[config.mk]
export PLATFORM = asap7
export DESIGN_NAME = instr_fetch_unit_flat
export DESIGN_NICKNAME = d
export VERILOG_FILES = /design/src/rtl/instr_fetch_unit_pkg.sv /design/src/rtl/instr_fetch_unit_if.sv /design/src/rtl/instr_fetch_unit_timeout.sv /design/src/rtl/instr_fetch_unit.sv /design/src/flat_wrapper.sv
export SDC_FILE = /design/constraint.sdc
export NUM_CORES = 1
export LEC_CHECK = 0
export BUFFER_PORTS_ARGS = -buffer_cell BUFx4_ASAP7_75t_R
export CAP_MARGIN = 10
export CORE_MARGIN = 2.5
export CORE_UTILIZATION = 40
export CORNER = TC
export CTS_CLUSTER_DIAMETER = 40
export DETAILED_ROUTE_END_ITERATION = 10
export GPL_TIMING_DRIVEN = 0
export PLACE_DENSITY = 0.73
export REMOVE_ABC_BUFFERS = 1
export SYNTH_ARGS = -nofsm -noshare
export SYNTH_HDL_FRONTEND = slang
export SYNTH_SLANG_ARGS = --single-unit
[constraint.sdc]
# times in ps, capacitances in fF
create_clock -name clk_i -period 295 [get_ports clk_i]
set_input_delay 59 -clock clk_i [delete_from_list [all_inputs] [get_ports clk_i]]
set_output_delay 59 -clock clk_i [all_outputs]
set_load 5 [all_outputs]
[src/rtl/instr_fetch_unit_pkg.sv]
// Purpose : shared types and constants for the instruction fetch unit.
// Latency : n/a (declarations only).
// Backpressure: n/a.
//
// Holds the fetch FSM state encoding, the error-cause codes reported to the
// control FSM, the datapath width and a small alignment helper.
package instr_fetch_unit_pkg;

    localparam int XLEN = 32;

    // Fetch FSM states. DRAIN swallows the single outstanding response of an
    // aborted (flushed or timed-out) transaction so it never reaches the IR.
    typedef enum logic [2:0] {
        IDLE  = 3'd0,
        REQ   = 3'd1,
        WAIT  = 3'd2,
        DRAIN = 3'd3,
        DONE  = 3'd4,
        ERR   = 3'd5
    } fetch_state_e;

    typedef logic [1:0] err_cause_t;

    localparam err_cause_t ERR_NONE     = 2'b00;
    localparam err_cause_t ERR_MISALIGN = 2'b01;
    localparam err_cause_t ERR_BUS      = 2'b10;
    localparam err_cause_t ERR_TIMEOUT  = 2'b11;

    // Instruction fetches must be word aligned; only the two low address
    // bits matter.
    function automatic logic is_word_aligned(input logic [1:0] addr_lo);
        return (addr_lo == 2'b00);
    endfunction

endpackage

[src/rtl/instr_fetch_unit_if.sv]
// Purpose : instruction-memory request/grant/response bus between the fetch
//           unit (master) and the instruction memory (slave).
// Latency : n/a (wiring only).
// Backpressure: request held by the master until mem_gnt_i; responses are
//           never stalled (at most one outstanding transaction).
//
// Signals:
//   mem_req_o    master->slave  request, held until granted
//   mem_addr_o   master->slave  word-aligned address, stable while requesting
//   mem_gnt_i    slave->master  request accepted this cycle
//   mem_rvalid_i slave->master  read data valid (earliest one cycle after grant)
//   mem_rdata_i  slave->master  read data
//   mem_err_i    slave->master  bus error, qualified by mem_rvalid_i
interface instr_fetch_unit_if;
    import instr_fetch_unit_pkg::*;

    logic            mem_req_o;
    logic [XLEN-1:0] mem_addr_o;
    logic            mem_gnt_i;
    logic            mem_rvalid_i;
    logic [XLEN-1:0] mem_rdata_i;
    logic            mem_err_i;

    modport master (
        output mem_req_o,
        output mem_addr_o,
        input  mem_gnt_i,
        input  mem_rvalid_i,
        input  mem_rdata_i,
        input  mem_err_i
    );

    modport slave (
        input  mem_req_o,
        input  mem_addr_o,
        output mem_gnt_i,
        output mem_rvalid_i,
        output mem_rdata_i,
        output mem_err_i
    );

endinterface

[src/rtl/instr_fetch_unit_timeout.sv]
// Purpose : bus-timeout counter for one fetch transaction.
// Latency : expired_o is combinational from the count and en_i; it fires in
//           the TIMEOUT_CYCLES-th enabled cycle after a clear.
// Backpressure: none; the owner clears it on entry to the request phase.
//
// Ports:
//   clk_i, rst_ni  clock, async active-low reset
//   clr_i          restart the count (priority over en_i)
//   en_i           count this cycle (fetch in REQ or WAIT)
//   expired_o      this enabled cycle is the last allowed one
module fetch_timeout_counter #(
    parameter int unsigned TIMEOUT_CYCLES = 255
) (
    input  logic clk_i,
    input  logic rst_ni,
    input  logic clr_i,
    input  logic en_i,
    output logic expired_o
);

    // A zero limit disables the timeout; keep a 1-bit counter so the
    // declarations stay legal.
    localparam int unsigned CW = (TIMEOUT_CYCLES > 0) ? $clog2(TIMEOUT_CYCLES + 1) : 1;
    localparam logic [CW-1:0] LAST = (TIMEOUT_CYCLES > 0) ? CW'(TIMEOUT_CYCLES - 1) : '0;
    localparam logic TMO_ON = (TIMEOUT_CYCLES > 0);

    logic [CW-1:0] cnt_q;

    always_ff @(posedge clk_i or negedge rst_ni) begin
        if (!rst_ni) begin
            cnt_q <= '0;
        end else if (clr_i) begin
            cnt_q <= '0;
        end else if (en_i) begin
            cnt_q <= cnt_q + 1'b1;
        end
    end

    // The count holds the number of cycles already spent, so the cycle in
    // which it equals LIMIT-1 is the last one; the FSM leaves REQ/WAIT on
    // that edge and the counter never wraps.
    assign expired_o = TMO_ON && en_i && (cnt_q == LAST);

endmodule

[src/rtl/instr_fetch_unit.sv]
// Purpose : fetch one 32-bit instruction per control-FSM request and write it
//           to the instruction register; report done or error.
// Latency : 3 cycles request-to-ir_en_o minimum (req, grant, rvalid, done);
//           misaligned PCs error out 1 cycle after the request.
// Backpressure: mem_req_o is held until mem_gnt_i; fetch_req_i is only
//           sampled in IDLE, so requests while busy_o is high are dropped.
//
// Ports:
//   clk_i, rst_ni        clock, async active-low reset
//   fetch_req_i, pc_i    fetch request and address (sampled in IDLE)
//   flush_i              abort the current fetch, IR not written
//   mem                  instruction-memory bus (master side)
//   ir_en_o, ir_d_o      one-cycle IR write enable and instruction word
//   fetch_done_o         one-cycle pulse: instruction written
//   fetch_err_o          one-cycle pulse: misaligned, bus error or timeout
//   err_cause_o          last error cause, cleared when a fetch is accepted
//   busy_o               high in every state except IDLE
module instr_fetch_unit
    import instr_fetch_unit_pkg::*;
#(
    parameter int unsigned     TIMEOUT_CYCLES = 255,
    parameter logic [XLEN-1:0] RESET_ADDR     = 32'h0000_0000
) (
    input  logic                 clk_i,
    input  logic                 rst_ni,
    input  logic                 fetch_req_i,
    input  logic [XLEN-1:0]      pc_i,
    input  logic                 flush_i,
    instr_fetch_unit_if.master   mem,
    output logic                 ir_en_o,
    output logic [XLEN-1:0]      ir_d_o,
    output logic                 fetch_done_o,
    output logic                 fetch_err_o,
    output logic [1:0]           err_cause_o,
    output logic                 busy_o
);

    fetch_state_e    state_q, state_d;
    logic            mem_req_q, mem_req_d;
    logic [XLEN-1:0] mem_addr_q, mem_addr_d;
    logic [XLEN-1:0] ir_d_q, ir_d_d;
    logic            done_q, done_d;
    logic            err_q, err_d;
    err_cause_t      cause_q, cause_d;
    logic            busy_q, busy_d;
    // Set when an error leaves a granted transaction without its response;
    // ERR then hands over to DRAIN instead of IDLE.
    logic            drain_q, drain_d;

    logic            tmo_clr;
    logic            tmo_en;
    logic            tmo_expired;

    assign tmo_en = (state_q == REQ) || (state_q == WAIT);

    fetch_timeout_counter #(
        .TIMEOUT_CYCLES (TIMEOUT_CYCLES)
    ) u_timeout (
        .clk_i     (clk_i),
        .rst_ni    (rst_ni),
        .clr_i     (tmo_clr),
        .en_i      (tmo_en),
        .expired_o (tmo_expired)
    );

    // State and all outputs are registered together.
    always_ff @(posedge clk_i or negedge rst_ni) begin
        if (!rst_ni) begin
            state_q    <= IDLE;
            mem_req_q  <= 1'b0;
            mem_addr_q <= RESET_ADDR;
            ir_d_q     <= '0;
            done_q     <= 1'b0;
            err_q      <= 1'b0;
            cause_q    <= ERR_NONE;
            busy_q     <= 1'b0;
            drain_q    <= 1'b0;
        end else begin
            state_q    <= state_d;
            mem_req_q  <= mem_req_d;
            mem_addr_q <= mem_addr_d;
            ir_d_q     <= ir_d_d;
            done_q     <= done_d;
            err_q      <= err_d;
            cause_q    <= cause_d;
            busy_q     <= busy_d;
            drain_q    <= drain_d;
        end
    end

    always_comb begin
        state_d    = state_q;
        mem_req_d  = mem_req_q;
        mem_addr_d = mem_addr_q;
        ir_d_d     = ir_d_q;
        done_d     = 1'b0;
        err_d      = 1'b0;
        cause_d    = cause_q;
        drain_d    = drain_q;
        tmo_clr    = 1'b0;

        unique case (state_q)
            IDLE: begin
                if (fetch_req_i) begin
                    cause_d = ERR_NONE;
                    if (!is_word_aligned(pc_i[1:0])) begin
                        // No bus traffic for a misaligned PC; the request
                        // address keeps its previous (aligned) value.
                        state_d = ERR;
                        err_d   = 1'b1;
                        cause_d = ERR_MISALIGN;
                        drain_d = 1'b0;
                    end else begin
                        state_d    = REQ;
                        mem_req_d  = 1'b1;
                        mem_addr_d = pc_i;
                        tmo_clr    = 1'b1;
                    end
                end
            end

            REQ: begin
                // Any rvalid seen here cannot belong to this fetch.
                if (flush_i) begin
                    mem_req_d = 1'b0;
                    state_d   = mem.mem_gnt_i ? DRAIN : IDLE;
                end else if (mem.mem_gnt_i) begin
                    mem_req_d = 1'b0;
                    if (tmo_expired) begin
                        // Granted on the last allowed cycle: report the
                        // timeout but still swallow the response later.
                        state_d = ERR;
                        err_d   = 1'b1;
                        cause_d = ERR_TIMEOUT;
                        drain_d = 1'b1;
                    end else begin
                        state_d = WAIT;
                    end
                end else if (tmo_expired) begin
                    mem_req_d = 1'b0;
                    state_d   = ERR;
                    err_d     = 1'b1;
                    cause_d   = ERR_TIMEOUT;
                    drain_d   = 1'b0;
                end
            end

            WAIT: begin
                if (flush_i) begin
                    // A response in the flush cycle is already consumed.
                    state_d = mem.mem_rvalid_i ? IDLE : DRAIN;
                end else if (mem.mem_rvalid_i) begin
                    if (mem.mem_err_i) begin
                        state_d = ERR;
                        err_d   = 1'b1;
                        cause_d = ERR_BUS;
                        drain_d = 1'b0;
                    end else begin
                        state_d = DONE;
                        ir_d_d  = mem.mem_rdata_i;
                        done_d  = 1'b1;
                    end
                end else if (tmo_expired) begin
                    // Response checked first: on the limit cycle it wins.
                    state_d = ERR;
                    err_d   = 1'b1;
                    cause_d = ERR_TIMEOUT;
                    drain_d = 1'b1;
                end
            end

            DRAIN: begin
                if (mem.mem_rvalid_i) begin
                    state_d = IDLE;
                end
            end

            DONE: begin
                state_d = IDLE;
            end

            ERR: begin
                // A late response may already land during the ERR cycle;
                // in that case there is nothing left to drain.
                drain_d = 1'b0;
                if (drain_q && !mem.mem_rvalid_i) begin
                    state_d = DRAIN;
                end else begin
                    state_d = IDLE;
                end
            end

            default: begin
                state_d   = IDLE;
                mem_req_d = 1'b0;
                drain_d   = 1'b0;
            end
        endcase

        busy_d = (state_d != IDLE);
    end

    assign mem.mem_req_o  = mem_req_q;
    assign mem.mem_addr_o = mem_addr_q;
    assign ir_en_o        = done_q;
    assign fetch_done_o   = done_q;
    assign ir_d_o         = ir_d_q;
    assign fetch_err_o    = err_q;
    assign err_cause_o    = cause_q;
    assign busy_o         = busy_q;

endmodule

[src/flat_wrapper.sv]
// flat-port wrapper written by rule: the top's interface ports become plain ports
module instr_fetch_unit_flat import instr_fetch_unit_pkg::*;
#(
    parameter int unsigned     TIMEOUT_CYCLES = 255,
    parameter logic [XLEN-1:0] RESET_ADDR     = 32'h0000_0000
)
  (clk_i, rst_ni, fetch_req_i, pc_i, flush_i, ir_en_o, ir_d_o, fetch_done_o, fetch_err_o, err_cause_o, busy_o, mem_mem_req_o, mem_mem_addr_o, mem_mem_gnt_i, mem_mem_rvalid_i, mem_mem_rdata_i, mem_mem_err_i);
  instr_fetch_unit_if mem_i ();
  input  logic clk_i;
  input  logic rst_ni;
  input  logic fetch_req_i;
  input  logic [XLEN-1:0] pc_i;
  input  logic flush_i;
  output logic ir_en_o;
  output logic [XLEN-1:0] ir_d_o;
  output logic fetch_done_o;
  output logic fetch_err_o;
  output logic [1:0] err_cause_o;
  output logic busy_o;
  output wire logic [$bits(mem_i.mem_req_o)-1:0] mem_mem_req_o;
  output wire logic [$bits(mem_i.mem_addr_o)-1:0] mem_mem_addr_o;
  input wire logic [$bits(mem_i.mem_gnt_i)-1:0] mem_mem_gnt_i;
  input wire logic [$bits(mem_i.mem_rvalid_i)-1:0] mem_mem_rvalid_i;
  input wire logic [$bits(mem_i.mem_rdata_i)-1:0] mem_mem_rdata_i;
  input wire logic [$bits(mem_i.mem_err_i)-1:0] mem_mem_err_i;
  assign mem_mem_req_o = mem_i.mem_req_o;
  assign mem_mem_addr_o = mem_i.mem_addr_o;
  assign mem_i.mem_gnt_i = mem_mem_gnt_i;
  assign mem_i.mem_rvalid_i = mem_mem_rvalid_i;
  assign mem_i.mem_rdata_i = mem_mem_rdata_i;
  assign mem_i.mem_err_i = mem_mem_err_i;
  instr_fetch_unit #(.TIMEOUT_CYCLES(TIMEOUT_CYCLES), .RESET_ADDR(RESET_ADDR)) u_core (.clk_i(clk_i), .rst_ni(rst_ni), .fetch_req_i(fetch_req_i), .pc_i(pc_i), .flush_i(flush_i), .mem(mem_i), .ir_en_o(ir_en_o), .ir_d_o(ir_d_o), .fetch_done_o(fetch_done_o), .fetch_err_o(fetch_err_o), .err_cause_o(err_cause_o), .busy_o(busy_o));
endmodule
==> results of run 1 <==
## synthesized netlist by cell type
| master | n | area, µm² |
|---|---|---|
| AO221x1 | 1 | 0.146 |
| AND2x2 | 37 | 3.24 |
| AO22x1 | 1 | 0.131 |
| AND3x1 | 36 | 3.15 |
| OA211x2 | 3 | 0.350 |
| OR2x2 | 5 | 0.437 |
| NOR3x1 | 3 | 0.481 |
| XNOR2x2 | 2 | 0.321 |
| NOR2x1 | 8 | 0.700 |
| OA21x2 | 9 | 0.919 |
| OAI21x1 | 7 | 0.816 |
| BUFx2 | 23 | 1.68 |
| AOI22x1 | 2 | 0.292 |
| OR3x2 | 1 | 0.102 |
| DFFASRHQNx1 | 82 | 31.1 |
| NAND2x1 | 6 | 0.525 |
| BUFx6f | 1 | 0.146 |
| AOI21x1 | 2 | 0.233 |
| TIEHIx1 | 1 | 0.0437 |
| XOR2x2 | 2 | 0.321 |
| AND4x1 | 4 | 0.408 |
| AO21x1 | 63 | 5.51 |
| INVx1 | 83 | 3.63 |
| OR3x1 | 10 | 0.875 |
| OR5x1 | 4 | 0.467 |
| OA22x2 | 2 | 0.292 |
| OR4x1 | 8 | 0.816 |
## metrics by stage
step	power, mW	util, %
5_1_grt	1.86	57.7
4_1_cts	1.80	57.4
6_report	1.79	57.7
3_5_place_dp	1.57	54.9
2_1_floorplan	1.24	-
3_3_place_gp	1.56	54.9
## cell type report
class,instances,area (µm²)
multi-input combinational,219,21.1
sequential,82,31.1
timing repair buffer,157,16.0
tap,86,2.51
fill,696,58.4
inverter,83,3.81
clock buffer,12,1.37
tie,82,3.59
clock inverter,2,0.146
## state kept, by name (all words and copies together) (netlist names), 2 cells and up
| signal | flops |
|---|---|
| u_core.err_cause_o | 2 |
| u_core.ir_d_o | 32 |
| u_core.mem.mem_addr_o | 32 |
| u_core.u_timeout.cnt_q | 8 |
| u_core.state_q | 3 |
## power by group
group	internal, mW	switching (mW)	total [mW]
combinational	0.478	0.556	1.03
sequential	0.509	0.0561	0.565
clock	0.0864	0.107	0.193
total	1.07	0.719	1.79
## critical path, cell delays in order, from the launching register on
cell         delay (ps)
DFFASRHQNx1          71
BUFx3                29
BUFx6f               17
XNOR2x2              38
OR4x2                57
OR3x1                37
AND3x1               19
AO21x1               22
## layer usage
metal / wire length [µm] / up-vias / track usage [%] / share of wire [%]
M6: 0 / 0 / 0 / 0
M2: 573 / 2480 / 14.1 / 36
M3: 634 / 320 / 10.6 / 40
M4: 247 / 76 / 4.30 / 16
M7: 0 / - / 0 / 0
M1: - / 1676 / - / -
M5: 114 / 0 / 3.24 / 7.3
## kinds of logic after synthesis
kind of cell,count (synthesis),synth area share [%]
and+or+nand+nor,122,19.6
buffers and inverters,107,9.55
AOI/OAI and AO/OA,90,15.2
DFF,82,54.4
xor gates and xnor gates,4,1.12
other,1,0.0766
## how the worst max path moves through the flow
| stage | startpoint | endpoint | depth (start not counted) |
|---|---|---|---|
| after floorplan | u_core.state_q[0]$_DFF_PN0_ | u_core.ir_d_o[27]$_DFFE_PN0P_ | 5 |
| after global placement | u_core.state_q[0]$_DFF_PN0_ | u_core.ir_d_o[27]$_DFFE_PN0P_ | 5 |
| after detailed placement | u_core.state_q[1]$_DFF_PN0_ | u_core.u_timeout.cnt_q[6]$_DFFE_PN0P_ | 4 |
| after CTS | u_core.state_q[0]$_DFF_PN0_ | u_core.u_timeout.cnt_q[6]$_DFFE_PN0P_ | 7 |
| after global routing | u_core.state_q[0]$_DFF_PN0_ | u_core.u_timeout.cnt_q[6]$_DFFE_PN0P_ | 7 |
| final | u_core.state_q[0]$_DFF_PN0_ | u_core.u_timeout.cnt_q[6]$_DFFE_PN0P_ | 7 |
## timing repair
action                                  CTS  global route
gates cloned                              3             0
pin swaps                                 7             5
resized for setup                        16             4
setup buffers                            11             5
endpoints found under the setup margin   81            53
==> impl_results.md, run 1 <==
- Final clock period utilization by the worst path: 100%
- Ant diodes: 0
- Finished Cell Area: around 80 µm²
- GPL Wtd Cong: ~0.56
- Area of the core: ~140 µm²
- Clock Latency Late Sink: roughly 63 ps
- Fin cells: roughly 720
- Site row count: 43
- Die Area: approximately 290 µm²
- Mean Syn Cell Area: 0.141 µm²
- R2R cell count: 7
- Layout cell share with drive strength beyond 1: 38.0%
- Post-synthesis sequential area ratio: a little over half
- Post-layout net count: just over 700
- LEAKAGE: roughly 60 nW
- Cts-stage hold buffer count: 0
- Critical path fanouts, max: 5
- Commonest non-fill, non-tap cell in the layout: BUFx4
- Die Wd: approximately 17 µm
- CTS tree: done
- Layout area overhead: 39.3%
- Vias per inst: roughly 6.3
- Outcome: finished, final reports clean
- Max Root-Sink Buffers: 2
- Worst hold path type: primary input to async pin
- Detailed-route via count: 4552
- Startpoint types: flip-flop
- First-pass GRT wire length: about 2.3 mm
- Dpl cell area: about 76 µm²
- H-tree levels: 3
- Reg2Reg Launch Point: u_core.state_q[0]$_DFF_PN0_
- Initial Utilization: 41.4%
- IO buf count: around 140
- Drc violations: 0
- Setup violations, final: 0
- Clock transition at path regs: ~24 ps
- Overall Global Routing Usage: under 10%
- Crit path arrival time: around 350 ps
- Pin count of the biggest net entering global routing: 83
- Peak Freq: around 3400 MHz
- Drt first-iter violations: approximately 120
- Routed Antenna Nets: 0
- Worst reg2reg setup slack: roughly 0.092 ps
- Mapped Cells: slightly above 400
- Num CTS Buffers: 9
- Relative slew slack: 15.2%
- P per Cell Area: ~23000 nW/µm²
- Slew @ Worst Pin: 271 ps
- Routed WL: 1.57 mm
- TritonRoute pass-1 iters: 4
- DPL Wire Length: 1.12 mm
- Die H: 16.9 µm
- Gr ovfl total: 0
- Commonest cells after routing, fill and taps aside: BUFx4, DFFASRHQNx1, TIEHIx1
- VDD IR max: approximately 7.7 mV
- Synth Warn #: 1
- Hold Slack: a little under 9 ps
- Max cap viols: 0
- Layout Skew: about 3.8 ps
- Slew Viols, Final: 0
- Number of global-route vias before repair: 4115
- Fin. Hold Viols: 0
- Fin crit period: a little under 300 ps
- Critical Setup Path Class: flip-flop to flip-flop
- CP Capture Type: flip-flop
- Final worst slack: between 0.09 and 0.1 ps
- IO Count: 142
- Clk sinks: 82
- RSZ-0062 raised after global routing: true
- Reg2reg end: u_core.u_timeout.cnt_q[6]$_DFFE_PN0P_
- DR WL/cell: approximately 2.2 µm
- Synthesized flop and latch total: 82
- Post-synth cell types: 27
- Root Buffer: BUFx4
- Pre-CTS setup slack: -196 ps
- Setup TNS: 0 ps
- Req. time, crit path: between 300 and 400 ps
- Synth Cell Area: roughly 57 µm²
- Inst Count DP: 690
Power figures use the tool's default switching activity.
==> run 2: changes to the inputs <==
- BUFFER_PORTS_ARGS: -buffer_cell BUFx4_ASAP7_75t_R -> -buffer_cell BUFx2_ASAP7_75t_R
==> impl_results.md, run 2 (same netlist as run 1, synthesis figures left out) <==
- Die H: 16.9 µm
- Number of global-route vias before repair: between 4000 and 5000
- Fin. Hold Viols: 0
- Outcome: finished, final reports clean
- M4 WL: 230 µm
- Crit path arrival time: approximately 350 ps
- Site row count: between 40 and 50
- Clock transition at path regs: about 24 ps
- Dpl cell area: between 70 and 80 µm²
- Worst hold path type: primary input to async pin
- Internal cell power: roughly 1 mW
- LEAKAGE: ~53 nW
- Relative slew slack: approximately 12%
- Reg2Reg Launch Point: u_core.u_timeout.cnt_q[2]$_DFFE_PN0P_
- CTS tree: done
- Commonest cells after routing, fill and taps aside: BUFx2, DFFASRHQNx1, TIEHIx1
- Slew Viols, Final: 0
- Logic gate share of total power: 55.0%
- Startpoint types: flip-flop
- Layout cell share with drive strength beyond 1: a little under two fifths
- M2 WL: between 500 and 600 µm
- TritonRoute pass-1 iters: 4
- DR WL/cell: around 2.2 µm
- Pre-CTS setup slack: -195 ps
- Area of the core: 138 µm²
- H-tree levels: 3
- Drt first-iter violations: approximately 90
- Drc violations: 0
- M3 WL: 651 µm
- IO buf count: around 140
- R2R cell count: 5
- Slew @ Worst Pin: 281 ps
- Setup violations, final: 0
- IO Count: 142
- Peak Freq: 3420 MHz
- Clk pwr share: between 10% and 20%
- Setup TNS: 0 ps
- Reg2reg end: u_core.busy_o$_DFF_PN0_
- Psw: 0.727 mW
- Root Buffer: BUFx4
- Max cap viols: 0
- Vias per inst: between 6 and 7
- Routed WL: about 1.6 mm
- VDD IR max: just over 7 mV
- Critical path fanouts, max: 5
- Finished Cell Area: ~76 µm²
- CP Capture Type: flip-flop
- Worst reg2reg setup slack: ~2.4 ps
- Post-layout net count: 705
- Pin count of the biggest net entering global routing: 44
- Overall Global Routing Usage: 6.44%
- Layout area overhead: 33.0%
- Routed Antenna Nets: 0
- Commonest non-fill, non-tap cell in the layout: BUFx2
- Clock Latency Late Sink: between 60 and 70 ps
- Inst Count DP: just under 700
- Final worst slack: roughly 2.4 ps
- Critical Setup Path Class: flip-flop to flip-flop
- Ant diodes: 0
- GPL Wtd Cong: 0.561
- Fin cells: just over 700
- Die Wd: 16.9 µm
- Seq pwr share: between 30% and 40%
- Gr ovfl total: 0
- Detailed-route via count: 4563
- DPL Wire Length: roughly 1.1 mm
- P per Cell Area: around 23000 nW/µm²
- Initial Utilization: ~41%
- Layout Skew: ~3.7 ps
- Num CTS Buffers: 9
- Max Root-Sink Buffers: 2
- First-pass GRT wire length: 2.31 mm
- Final clock period utilization by the worst path: 99.2%
- Fin crit period: around 300 ps
- Die Area: 287 µm²
- Clk sinks: 82
- RSZ-0062 raised after global routing: false
- Cts-stage hold buffer count: 0
- Switching Fraction: a little over two fifths
- Req. time, crit path: approximately 350 ps
## run 2: cell type report
type                    instances  area, µm²
flip-flops and latches         82       31.1
repair inverters                1      0.146
multi-input cells             218       21.0
inverters                      83       3.81
clock buffers                  12       1.47
repair buffers                157       12.1
tie cells                      82       3.59
clock inverters                 3      0.262
fillers                       724       62.0
well taps                      86       2.51
## run 2: what timing repair did
action / CTS / global route
cloned: 2 / 1
resized for setup: 16 / 4
pin swaps: 4 / 1
setup endpoints to repair: 80 / 32
setup buffers: 13 / 2
## run 2: worst max-delay path by stage
stage                                               start                               endpoint  slack (ps)  cells after the start
floorplan                     u_core.state_q[0]$_DFF_PN0_          u_core.ir_d_o[27]$_DFFE_PN0P_        -120                      5
global placement              u_core.state_q[1]$_DFF_PN0_  u_core.u_timeout.cnt_q[6]$_DFFE_PN0P_        -190                      4
detailed placement            u_core.state_q[0]$_DFF_PN0_           u_core.ir_d_o[7]$_DFFE_PN0P_        -195                      5
CTS                           u_core.state_q[0]$_DFF_PN0_  u_core.u_timeout.cnt_q[6]$_DFFE_PN0P_           2                      7
global route        u_core.u_timeout.cnt_q[2]$_DFFE_PN0P_                u_core.busy_o$_DFF_PN0_        0.08                      5
finish              u_core.u_timeout.cnt_q[2]$_DFFE_PN0P_                u_core.busy_o$_DFF_PN0_           2                      5
## run 2: layer usage
layer | vias to the layer above | global-route usage [%] | share of wire, %
M6 | 0 | 0 | 0
M1 | 1676 | - | -
M7 | - | 0 | 0
M2 | 2460 | 14.2 | 36
M5 | 0 | 3.17 | 7.0
M4 | 87 | 3.54 | 15
M3 | 340 | 11.0 | 42
## run 2: power by group through the flow
stage	Sequential, mW	Clock (mW)	Combinational, mW
floorplan	0.581	0	0.656
global placement	0.589	0	0.879
detailed placement	0.591	0	0.890
CTS	0.563	0.213	0.948
global route	0.569	0.224	0.988
finish	0.562	0.210	0.946
## run 2: critical path: stages, from the launching register on
cell         delay (ps)
DFFASRHQNx1          76
OR4x1                42
OR5x1                67
OA22x2               37
OR3x2                36
OR3x1                28
## run 2: stage by stage
step	total power, mW	utilization, %	hold slack, ps
after floorplan	1.24	-	37.8
after global placement	1.47	51.9	60.0
after detailed placement	1.48	52.3	59.4
after CTS	1.72	54.8	9.84
after global routing	1.78	55.1	4.42
final	1.72	55.1	7.76
==> run 3: changes to the inputs <==
- CTS_BUF_LIST: default -> BUFx8_ASAP7_75t_R BUFx16f_ASAP7_75t_R
- clock period: 295 -> 310 ps (I/O delays scaled with it)
==> impl_results.md, run 3 (same netlist as run 1, synthesis figures left out) <==
- Start point of the critical path: u_core.state_q[0]$_DFF_PN0_
- Initial Utilization: roughly 41%
- CP Capture Type: flip-flop
- Worst path max stage delay: approximately 64 ps
- Setup TNS: 0 ps
- Req. time, crit path: ~350 ps
- Max cap viols: 0
- Routed WL: around 1.5 mm
- Overall Global Routing Usage: between 6 and 7%
- Detailed-route via count: approximately 4500
- Num CTS Buffers: 9
- Clk sinks: between 80 and 90
- Commonest cells after routing, fill and taps aside: BUFx2, DFFASRHQNx1, TIEHIx1
- Slew @ Worst Pin: about 280 ps
- Clock transition at path regs: 17 ps
- Cts-stage hold buffer count: 0
- CP most frequent cell: BUFx3
- Die H: between 15 and 20 µm
- Hold Slack: approximately 23 ps
- Site row count: 43
- Critical path fanouts, max: 9
- IO buf count: 141
- P per Cell Area: ~22000 nW/µm²
- Vias per inst: 6.26
- Die Area: approximately 290 µm²
- Reg2Reg Launch Point: u_core.state_q[0]$_DFF_PN0_
- Fin. Hold Viols: 0
- Layout cell share with drive strength beyond 1: 37.1%
- Outcome: finished, final reports clean
- Worst-path cell chain: BUFx3 -> BUFx3 -> XNOR2x2 -> OR4x2 -> OR3x1 -> INVx1 -> AO21x1
- Max Root-Sink Buffers: 2
- Dpl cell area: 72.1 µm²
- Drc violations: 0
- Critical Setup Path Class: flip-flop to flip-flop
- Post-layout net count: 700
- DR WL/cell: between 2 and 2.5 µm
- GPL Wtd Cong: ~0.56
- Die Wd: roughly 17 µm
- Reg2reg end: u_core.u_timeout.cnt_q[6]$_DFFE_PN0P_
- Setup violations, final: 0
- H-tree levels: 3
- CTS tree: done
- Clock Latency Late Sink: 54 ps
- Ant diodes: 0
- Gr ovfl total: 0
- Finished Cell Area: 76.0 µm²
- First-pass GRT wire length: 2.28 mm
- Drt first-iter violations: about 110
- Layout area overhead: 33.2%
- Fin crit period: 306 ps
- Critical Path Sink: u_core.u_timeout.cnt_q[6]$_DFFE_PN0P_
- Pin count of the biggest net entering global routing: 44
- LEAKAGE: roughly 52 nW
- Commonest non-fill, non-tap cell in the layout: BUFx2
- Final worst slack: 4.50 ps
- Worst hold path type: primary input to async pin
- Root Buffer: BUFx8
- VDD IR max: around 6.9 mV
- Area of the core: 138 µm²
- Final clock period utilization by the worst path: between 90% and 100%
- Peak Freq: 3270 MHz
- Layout Skew: 2.83 ps
- IO Count: roughly 140
- Max stage delay cell, worst path: DFFASRHQNx1
- Crit path arrival time: around 340 ps
- DPL Wire Length: around 1.1 mm
- Worst reg2reg setup slack: 4 ps
- Startpoint types: flip-flop
- Slew Viols, Final: 0
- Number of global-route vias before repair: between 4000 and 5000
- RSZ-0062 raised after global routing: false
- R2R cell count: 7
- Pre-CTS setup slack: -180 ps
- Routed Antenna Nets: 0
- Relative slew slack: between 10% and 20%
- TritonRoute pass-1 iters: 4
-- run 3: changes by cell type in the layout (fill, tap and decap cells not counted), sizes merged --
cell	change
BUF	-5
CKINVDC	+1
INV	-1
-- run 3: critical path: cells and delay by family (launching register included) --
family	cells	cell delay, ps
flip-flops	1	64
buffers and inverters	3	64
AND/OR/NAND/NOR	2	96
XOR/XNOR	1	42
AO/OA/AOI/OAI	1	19
-- run 3: cell type report --
cell class | count | area [µm²]
tie | 82 | 3.59
clock inverter | 4 | 0.321
inverter | 83 | 3.92
fill | 714 | 61.9
sequential | 82 | 31.1
clock buffer | 11 | 1.92
multi-input combinational | 218 | 21.0
tap | 86 | 2.51
timing repair buffer | 153 | 11.8
-- run 3: power breakdown --
group	internal, mW	switching (mW)
clock	0.126	0.112
sequential	0.486	0.0540
combinational	0.360	0.527
total	0.971	0.693
-- run 3: timing repair --
action | CTS | global route
setup endpoints to repair | 79 | 24
setup buffers | 5 | 6
pin swaps | 2 | 3
resized for setup | 11 | 2
gates cloned | 2 | 0
-- run 3: metrics by stage --
stage          util [%]  std cells  total power [mW]
2_1_floorplan         -        463              1.18
3_3_place_gp       51.9        690              1.40
3_5_place_dp       52.3        691              1.41
4_1_cts            54.6        713              1.67
5_1_grt            55.1        719              1.72
6_report           55.1        719              1.66
-- run 3: per-layer routing --
layer,part of all wire [%],GRT usage (%),routed length (µm),up-vias
M1,-,-,-,1666
M2,37,13.9,564,2425
M3,41,10.9,640,330
M4,15,3.52,232,82
M5,6.9,3.12,106,0
M6,0,0,0,0
M7,0,0,0,-
-- run 3: worst min-delay path by stage --
stage | startpoint | cells past startpoint | to
floorplan | rst_ni | 0 | u_core.busy_o$_DFF_PN0_
global route | rst_ni | 1 | u_core.ir_d_o[24]$_DFFE_PN0P_
global placement | u_core.drain_q$_DFFE_PN0P_ | 1 | u_core.drain_q$_DFFE_PN0P_
detailed placement | u_core.drain_q$_DFFE_PN0P_ | 1 | u_core.drain_q$_DFFE_PN0P_
finish | rst_ni | 1 | u_core.ir_d_o[24]$_DFFE_PN0P_
CTS | rst_ni | 1 | u_core.ir_d_o[24]$_DFFE_PN0P_
